--- src/rtl/updown_counter_mod.sv ---
// Parametrised up/down event counter with programmable step, run-time
// modulo limit, wrap/saturate behaviour, a terminal-count pulse and sticky
// overflow/underflow flags. Arithmetic is carried in WIDTH+1 bits so that a
// sum or wrap-around never loses its carry before it is compared with limit.
module updown_counter_mod #(
    parameter int WIDTH  = 8,
    parameter int STEP_W = 4
) (
    input  logic              clk,
    input  logic              reset,
    input  logic [WIDTH-1:0]  data_in,
    input  logic              load,
    input  logic              enable,
    input  logic              up_down,
    input  logic [STEP_W-1:0] step,
    input  logic              mode,
    input  logic [WIDTH-1:0]  limit,
    input  logic              clear_flags,
    output logic [WIDTH-1:0]  data_out,
    output logic              tc,
    output logic              overflow,
    output logic              underflow,
    output logic              at_max,
    output logic              at_zero
);

    // Width large enough to compare step against limit without truncating either.
    localparam int CW = (STEP_W > WIDTH) ? (STEP_W + 1) : (WIDTH + 1);

    localparam logic [WIDTH:0]   ONE_X  = {{WIDTH{1'b0}}, 1'b1};
    localparam logic [WIDTH-1:0] ZERO_W = {WIDTH{1'b0}};

    // State registers
    logic [WIDTH-1:0] count_r;
    logic             tc_r;
    logic             overflow_r;
    logic             underflow_r;

    // Next-state values
    logic [WIDTH-1:0] count_next_s;
    logic             tc_next_s;
    logic             ovf_set_s;
    logic             udf_set_s;
    logic             overflow_next_s;
    logic             underflow_next_s;

    // Widened operands
    logic [CW-1:0]    step_c_s;
    logic [CW-1:0]    limit_c_s;
    logic [CW-1:0]    step_min_c_s;
    logic [WIDTH:0]   eff_step_s;
    logic [WIDTH:0]   count_x_s;
    logic [WIDTH:0]   limit_x_s;
    logic [WIDTH:0]   limit_plus1_s;
    logic [WIDTH:0]   up_sum_s;
    logic [WIDTH-1:0] load_val_s;

    assign step_c_s      = {{(CW - STEP_W){1'b0}}, step};
    assign limit_c_s     = {{(CW - WIDTH){1'b0}}, limit};
    assign step_min_c_s  = (step_c_s < limit_c_s) ? step_c_s : limit_c_s;
    // The clamped step never exceeds limit, so it always fits in WIDTH+1 bits.
    assign eff_step_s    = (WIDTH + 1)'(step_min_c_s);
    assign count_x_s     = {1'b0, count_r};
    assign limit_x_s     = {1'b0, limit};
    assign limit_plus1_s = limit_x_s + ONE_X;
    assign up_sum_s      = count_x_s + eff_step_s;
    assign load_val_s    = (data_in < limit) ? data_in : limit;

    // Next count, crossing detection and terminal-count request for this cycle.
    always_comb begin
        count_next_s = count_r;
        tc_next_s    = 1'b0;
        ovf_set_s    = 1'b0;
        udf_set_s    = 1'b0;
        if (load) begin
            count_next_s = load_val_s;
        end else if (enable) begin
            if (count_x_s > limit_x_s) begin
                // limit was lowered below the current count: pull back into range
                count_next_s = limit;
            end else if (eff_step_s == {(WIDTH + 1){1'b0}}) begin
                count_next_s = count_r;
            end else if (up_down) begin
                if (up_sum_s > limit_x_s) begin
                    tc_next_s = 1'b1;
                    ovf_set_s = 1'b1;
                    if (mode) begin
                        count_next_s = limit;
                    end else begin
                        count_next_s = WIDTH'(up_sum_s - limit_plus1_s);
                    end
                end else begin
                    count_next_s = WIDTH'(up_sum_s);
                end
            end else begin
                if (eff_step_s > count_x_s) begin
                    tc_next_s = 1'b1;
                    udf_set_s = 1'b1;
                    if (mode) begin
                        count_next_s = ZERO_W;
                    end else begin
                        count_next_s = WIDTH'(count_x_s + limit_plus1_s - eff_step_s);
                    end
                end else begin
                    count_next_s = WIDTH'(count_x_s - eff_step_s);
                end
            end
        end else begin
            count_next_s = count_r;
        end
    end

    // Sticky flags: a new crossing takes precedence over a clear request.
    always_comb begin
        overflow_next_s  = overflow_r;
        underflow_next_s = underflow_r;
        if (ovf_set_s) begin
            overflow_next_s = 1'b1;
        end else if (clear_flags) begin
            overflow_next_s = 1'b0;
        end else begin
            overflow_next_s = overflow_r;
        end
        if (udf_set_s) begin
            underflow_next_s = 1'b1;
        end else if (clear_flags) begin
            underflow_next_s = 1'b0;
        end else begin
            underflow_next_s = underflow_r;
        end
    end

    // Register count, terminal-count pulse and flags with synchronous reset.
    always_ff @(posedge clk) begin
        if (reset) begin
            count_r     <= ZERO_W;
            tc_r        <= 1'b0;
            overflow_r  <= 1'b0;
            underflow_r <= 1'b0;
        end else begin
            count_r     <= count_next_s;
            tc_r        <= tc_next_s;
            overflow_r  <= overflow_next_s;
            underflow_r <= underflow_next_s;
        end
    end

    assign data_out  = count_r;
    assign tc        = tc_r;
    assign overflow  = overflow_r;
    assign underflow = underflow_r;
    assign at_max    = (count_r == limit);
    assign at_zero   = (count_r == ZERO_W);

endmodule

--- config.mk ---
export PLATFORM = ihp-sg13g2
export DESIGN_NAME = updown_counter_mod
export DESIGN_NICKNAME = d
export VERILOG_FILES = /design/src/rtl/updown_counter_mod.sv
export SDC_FILE = /design/constraint.sdc
export NUM_CORES = 1
export LEC_CHECK = 0
export ABC_CLOCK_PERIOD_IN_PS = 9090
export BUFFER_PORTS_ARGS = -buffer_cell sg13g2_buf_2
export CAP_MARGIN = 20
export CORE_AREA = 24 24 214 170
export DETAILED_ROUTE_END_ITERATION = 10
export DIE_AREA = 0 0 238 194
export GPL_TIMING_DRIVEN = 0
export PLACE_DENSITY = 0.42
export SETUP_SLACK_MARGIN = 0.15
export SLEW_MARGIN = 15
export SYNTH_ARGS = -nofsm -noshare
export SYNTH_HDL_FRONTEND = slang
export SYNTH_SLANG_ARGS = --single-unit
--- constraint.sdc ---
create_clock -name clk -period 9.09 [get_ports clk]
set_input_delay 1.3635 -clock clk [delete_from_list [all_inputs] [get_ports clk]]
set_output_delay 1.3635 -clock clk [all_outputs]
set_load 0.02 [all_outputs]
* Yosys cells after proc, flatten, opt, wreduce, memory -nomap -nowiden *
Index checks and enable logic that the tools add are counted.

word-level totals
  word-level logic and storage cells = 52
  input port bits = 27
  output and inout port bits = 13
  register bits = 11

cells by class
  bitwise operators = 1
  order comparisons = 5
  equal/unequal tests = 2
  add/subtract/negate cells = 6
  multiplexer cells = 27
  reductions and logical operators = 7

operators by type and width
  cell                 count
  $mux 8               11
  $sub 8x8->8          3
  $gt 8x8->1           2
  $mux 1               16
  $add 8x8->9          1
  $gt 9x8->1           1
  $logic_not 9->1      1
  $add 8x1->8 const B  1
  $add 8x8->8          1
  $eq 8x8->1           1
  $logic_not 8->1      1
  $lt 4x8->1           1
  $lt 8x8->1           1
  $reduce_bool 2->1    3
  $reduce_or 5->1      1
  $ne 3x3->1 const B   1
  $reduce_and 2->1     1
  $not 1->1            1

* Depth between registers and ports, before layout *
Gate-level depths: netlist of the first run.

  depth after elaboration = 11
  depth in mapped cells = 21
  depth with buffers taken out = 15

* Worst setup path before layout of the first run *
No wires, ideal clock.

  path kind = input port to flip-flop
  from = in limit[6]
  to = reg count_r[3], in the netlist data_out[3]
  setup time = 0.138 ns
  stages = 20
  data arrival time = 3.740 ns
  setup slack = 5.212 ns
  data required time = 8.952 ns
  path buffers = 5
  cell sequence = buf_8 > or4_1 > buf_4 > o21ai_1 > a21o_2 > buf_8 > nand4_1 > a22oi_1 > o21ai_1 > buf_4 > nor2_2 > xnor2_1 > o21ai_1 > a21oi_2 > o21ai_1 > and4_1 > buf_8 > a21oi_2 > or3_1 > a221oi_1

on the way
  cells in the longest elaborated chain, start to end = 11

ends and longest elaborated chain
  what                    RTL line  text
  start: declaration      17        input logic [WIDTH-1:0] limit,
  $lt 4x8->1              60        assign step_min_c_s = (step_c_s < limit_c_s) ? step_c_s : limit_c_s;
  $mux 8                  60
  $add 8x8->9             66        assign up_sum_s = count_x_s + eff_step_s;
  $sub 8x8->8             90        count_next_s = WIDTH'(up_sum_s - limit_plus1_s);
  $mux 8                  87        if (mode) begin
  $mux 8                  84        if (up_sum_s > limit_x_s) begin
  $mux 8                  83        end else if (up_down) begin
  $mux 8                  81        end else if (eff_step_s == {(WIDTH + 1){1'b0}}) begin
  $mux 8                  78        if (count_x_s > limit_x_s) begin
  $mux 8                  77        end else if (enable) begin
  $mux 8                  75        if (load) begin
  end signal: assignment  141       count_r <= count_next_s;
  end: declaration        34        logic [WIDTH-1:0] count_r;

Several ways; a longest one is shown, not always the timed one. The select of a mux whose other input is x is not followed.
A chain may end at the register's enable or synchronous reset.

* Final worst setup path of the first run *
  from = in limit[3]
  to = reg count_r[2], in the netlist data_out[2]

The elaborated chain is that of the path after synthesis.

==> results.cfg, run 1 <==
[global_routing]
grt_overflow = 0
antenna_found_initial = 0
grt_pass1_wl_um = 37530
grt_start_max_net_pins = 9
grt_usage_pct = 7.059
grt_pass1_vias = 5258

[yosys]
synth.distinct_cells = 38
ys_seq_area_share_pct = 7.489
syn_area_per_cell_um2 = 10.35
synth_top_area_share_pct = 11.22
synth_top_area_cell = o21ai_1
ys_ff_latch = 11
synth.most_common_cell = o21ai_1
yosys-top-cells-area = o21ai_1 (11%), xnor2_1 (8.5%), nor2_1 (8.1%)
ys.flop_type = dfrbpq_1
ys_warn_count = 1
syn_inst = 695
synth_area_um2 = 7196
yosys-top-cells-count = o21ai_1 (89), nor2_1 (80), nand2_1 (72), a21oi_1 (63), buf_1 (43)

[detailed_routing]
vias_per_cell = 6.671
post_drt_wl_per_cell_um = 32.00
drt_wl_total_um = 24830
wl_metal4_um = 542
metal2_length_um = 10820
metal3_length_um = 13350
drtPass1Iterations = 4
drc = 0
top_layer = Metal5
antenna_left = 0
dr_total_vias = 5177
drt_iter0_drc = 303

[cells_and_area]
fillers = 1920
area_growth_pct = 9.556
diodes = 0
final_cell_count_no_fill = 776
nets = 804
drive_above_1_share_pct = 9.021

[die]
taps = 0
start_util_pct = 27.14
core_area_um2 = 26520
die_area_um2 = 46170
io_pins = 40
rows = 37
die_h_um = 194
die_w_um = 238

[timing]
hold_slack_ps = 323.3
period_share_pct = 57.26
hold_violations = 0
setup_slack_ps = 3885
setup_viol = 0
fin_crit_ps = 5205
tightest_slew_ps = 457.3
fin_worst_skew_ps = 1.689
drv_fanout = 0
slew_headroom_pct = 81.76
drv_slew = 0
tns_ps = 0
rsz0062_at_grt = false
fmax_mhz = 192.1

[worst_setup_path]
crit_type = input port to flip-flop
cpMostUsedCell = buf_1
cp_max_fo = 8
cp-end-kind = flip-flop
cp.arrival_ps = 5160
critical_path.slowest_cell = o21ai_1
reg2reg_depth = 21
cp-start-kind = input port
crit_buf_inv = 13
crit_required_ps = 9040
worst-path-stages = 26
critPathTopFamily = buffers and inverters
cpPeakStageDelay_ps = 340

[clock_tree]
cts_resized = 0
cts.path.max_buffers = 2
cts_buffers = 3
cts.htree.levels = 1
cts_setup_buffers = 0
cts.root.buffer_cell = buf_8
cts_sinks = 11
clk_pin_slew_ps = 30
cts_tree = done
worstSkewPairLatency_ps = 130
cts_hold_buf = 0

[hold_path]
hold-path-cell-count = 2
holdCritPathClass = flip-flop to flip-flop

[placed_design]
dp_cells = 772
dp_hpwl_um = 21040
routabilityCongestion = 0.4972
place_ws_ps = 3797
port_buffers = 29

[power_and_ir_drop]
p_leak_nw = 1173
ir_drop_mv = 0.6110
finalPower_uw = 391.9
powerDensity_nw_per_um2 = 49.72

[run_status]
status = finished, final reports clean

[job]
cap_violations = 0
## final timing paths
kind | start | end | slack, ps
worst min-delay path | overflow$_SDFFE_PP0P_ | overflow$_SDFFE_PP0P_ | 320
worst max-delay path | limit[3] | data_out[2]$_SDFFE_PP0P_ | 3890
worst max register to register | data_out[0]$_SDFFE_PP0P_ | data_out[2]$_SDFFE_PP0P_ | 5590
worst min register to register | overflow$_SDFFE_PP0P_ | overflow$_SDFFE_PP0P_ | 320
## cells by family after synthesis
| group | count (synthesis) | synth area share (%) |
|---|---|---|
| simple gates | 304 | 37.27 |
| compound gates | 211 | 30.15 |
| buf+inv | 105 | 11.68 |
| xor+xnor | 51 | 10.29 |
| mux | 12 | 3.026 |
| flops | 11 | 7.489 |
| other cells | 1 | 0.1009 |
## where the power goes
| part | switching [mW] | internal [mW] |
|---|---|---|
| registers | 0.00146 | 0.0716 |
| logic | 0.177 | 0.100 |
| clock network | 0.0164 | 0.0248 |
## layout by cell type, fill, tap and decap left out, types with 21 or more instances in the layout
master,Yosys,layout
o21ai_1,89,89
buf_1,43,81
nor2_1,80,80
nand2_1,72,72
a21oi_1,63,63
xnor2_1,42,42
inv_1,40,41
buf_2,7,36
nand3_1,30,30
a221oi_1,30,30
nor3_1,21,21
## metal layers
layer   GRT usage, %  up-vias
Metal2         14.68     2458
Metal5        0.1182        -
Metal4       0.06737        4
Metal3         13.44      121
Metal1             -     2594
## stage by stage
stage,util (%),instance area [um^2]
2_1_floorplan,-,7268
3_3_place_gp,28.40,7532
3_5_place_dp,29.44,7807
4_1_cts,29.73,7884
5_1_grt,29.73,7884
6_report,29.73,7884
## flip-flops by register name (all words and copies together) (netlist names)
signal / cells
overflow: 1
underflow: 1
tc: 1
data_out: 8
## final cells by class
cell class,count,area [um^2],share of cell area [%]
multi-input combinational,578,5810,73.69
buffer,64,615.1,7.802
clock buffer,3,70.76,0.8976
sequential,11,538.9,6.835
tie,11,79.83,1.013
inverter,41,225.0,2.854
timing repair buffer,67,538.9,6.835
clock inverter,1,5.443,0.06904
## worst register-to-register path: stages, from the launching register on
cell      delay (ps)
dfrbpq_1         190
buf_1            170
inv_1             90
nor2_1            90
o21ai_1          170
a221oi_1         320
o21ai_1          130
buf_4            100
buf_1            150
xnor2_1          130
buf_2             90
buf_1            140
nand2_1           90
nand4_1          140
o21ai_1          340
o21ai_1          150
nand4_1           90
buf_4            110
buf_1            210
nor3_1            90
nand2b_1         100
a221oi_1         240
Power figures use the tool's default switching activity.
==> inputs of run 2 (changes only) <==
ABC_AREA = 1   (was default)
ABC_CLOCK_PERIOD_IN_PS = 4800   (was 9090)
CORE_AREA = 24 24 182 146   (was 24 24 214 170)
DIE_AREA = 0 0 206 170   (was 0 0 238 194)
PLACE_DENSITY = 0.43   (was 0.42)
clock period = 4.8 ns   (was 9.09 ns; I/O delays follow)
==> run 2 against run 1 <==
Critical path type unchanged. Utilization hardly changed. Total power grew 42%. Critical path depth rose by 6. Clock power increased by 88%. Critical endpoint is now data_out[0]$_SDFFE_PP0P_.
==> results.cfg, run 2 <==
[yosys]
ys_seq_area_share_pct = 10.81
synth_compound_area_share_pct = 22.16
synth_area_um2 = 4984
synth_top_area_share_pct = 18.20
synth.distinct_cells = 29
synth_simple_gate_area_share_pct = 45.18
syn_area_per_cell_um2 = 9.659
synth_xor_xnor_area_share_pct = 9.029
synth_top_area_cell = nand2_1
ys_warn_count = 1
yosys-top-cells-area = nand2_1 (18%), dfrbpq_1 (11%), o21ai_1 (8.4%)
synth.most_common_cell = nand2_1
ys.flop_type = dfrbpq_1
syn_inst = 516
yosys-top-cells-count = nand2_1 (125), inv_1 (65), o21ai_1 (46), a21oi_1 (44), nor2_1 (44)
synth_comb_area_leader = simple AND/OR/NAND/NOR gates
synth_mux_area_share_pct = 0
ys_ff_latch = 11

[die]
die_area_um2 = 35020
die_w_um = 206
io_pins = 40
rows = 31
start_util_pct = 26.93
taps = 0
die_h_um = 170
core_area_um2 = 18510

[power_and_ir_drop]
powerDensity_nw_per_um2 = 101.2
p_leak_nw = 817.9
ir_drop_mv = 6.330

[timing]
tns_ps = 0
fmax_mhz = 271.5
rsz0062_at_grt = false
fin_worst_skew_ps = 0.5560
setup_viol = 0
drv_slew = 0
fin_crit_ps = 3683
tightest_slew_ps = 307.7
setup_slack_ps = 1117
drv_fanout = 0
period_share_pct = 76.73
hold_violations = 0
slew_headroom_pct = 87.73

[global_routing]
grt_start_max_net_pins = 9
grt_pass1_vias = 3398
grt_overflow = 0
antenna_found_initial = 0
grt_pass1_wl_um = 22170
grt_usage_pct = 5.612

[clock_tree]
clk_pin_slew_ps = 30
worstSkewPairLatency_ps = 130
cts_buffers = 3
cts_setup_buffers = 0
cts.path.max_buffers = 2
cts.htree.levels = 1
cts.root.buffer_cell = buf_8
cts_resized = 0
cts_tree = done
cts_hold_buf = 0
cts_sinks = 11

[worst_setup_path]
cpPeakStageDelay_ps = 210
critical_path.slowest_cell = nand3_1
cp-start-kind = input port
crit_type = input port to flip-flop
cp_max_fo = 8
cpMostUsedCell = nand2_2
cp.arrival_ps = 3690
cp-end-kind = flip-flop
crit_required_ps = 4810

[detailed_routing]
drtPass1Iterations = 4
drt_iter0_drc = 151
drt_wl_total_um = 14380
post_drt_wl_per_cell_um = 25.10
antenna_left = 0
metal3_length_um = 7911
metal2_length_um = 6120
vias_per_cell = 5.670
drc = 0
dr_total_vias = 3249
wl_metal4_um = 349

[cells_and_area]
largest_register_ffs = 8
diodes = 0
nets = 601
drive_above_1_share_pct = 15.36
multiInputGateArea_um2 = 3807
final-seq-area_um2 = 538.9
layout_commonest_cell = nand2_1
fillers = 1370
layout_common_cells = nand2_1 (125), inv_1 (66), o21ai_1 (46)
final_cell_count_no_fill = 573
area_growth_pct = 10.34

[placed_design]
place_ws_ps = 960.4
dp_cells = 569
dp_hpwl_um = 12370
port_buffers = 30
routabilityCongestion = 0.4977

[run_status]
status = finished, final reports clean

[hold_path]
holdCritPathClass = flip-flop to flip-flop

[job]
cap_violations = 0
-- run 2: changes by cell type after synthesis, moves of 15 or more --
cell      previous run  this run
nand2_1             72       125
o21ai_1             89        46
nor2_1              80        44
buf_1               43         8
a221oi_1            30         0
inv_1               40        65
nand2_2              2        25
xnor2_1             42        20
a21oi_1             63        44
nor3_1              21         6
-- run 2: critical path, delay by kind of cell --
| kind | cells | cell delay [ps] |
|---|---|---|
| compound gates | 3 | 270 |
| buf+inv | 7 | 710 |
| simple gates | 21 | 1870 |
| xor+xnor | 1 | 110 |
-- run 2: path summary, 6_finish.rpt --
path | from | endpoint | slack (ps) | cells past startpoint
setup / recovery | limit[2] | data_out[0]$_SDFFE_PP0P_ | 1120 | 32
hold / removal | overflow$_SDFFE_PP0P_ | overflow$_SDFFE_PP0P_ | 310 | 2
setup reg to reg | data_out[1]$_SDFFE_PP0P_ | data_out[0]$_SDFFE_PP0P_ | 2160 | 22
hold reg to reg | overflow$_SDFFE_PP0P_ | overflow$_SDFFE_PP0P_ | 310 | 2
-- run 2: report_power, final --
part / switching [mW] / internal [mW]
registers: 0.00639 / 0.135
logic: 0.214 / 0.121
clock network: 0.0318 / 0.0469
-- run 2: layer usage --
metal,part of all wire [%],global-route usage [%]
Metal5,0,0
Metal4,2.4,0
Metal3,55,11.20
Metal2,43,11.16
-- run 2: area by class of cell --
cell class / instances / area share, %
plain buffers: 20 / 4.586
clock buffers: 3 / 1.287
clock inverters: 1 / 0.09898
inverters: 68 / 6.895
multi-input cells: 416 / 69.22
flip-flops and latches: 11 / 9.799
tie cells: 11 / 1.452
repair buffers: 43 / 6.664
-- run 2: through the flow --
stage / hold WS, ps / util, % / cell area (um^2) / power (mW)
after floorplan: 334.1 / - / 5057 / 0.3894
after global placement: 289.3 / 28.80 / 5329 / 0.4666
after detailed placement: 301.5 / 29.31 / 5423 / 0.4771
after CTS: 312.0 / 29.72 / 5499 / 0.5591
after global routing: 329.5 / 29.72 / 5499 / 0.6081
final: 306.3 / 29.72 / 5499 / 0.5564
-- run 2: kinds of logic after synthesis --
logic type,Yosys count
AND/OR/NAND/NOR,272
AO/OA/AOI/OAI,113
buffers and inverters,88
XOR/XNOR,31
flip-flops,11
other,1
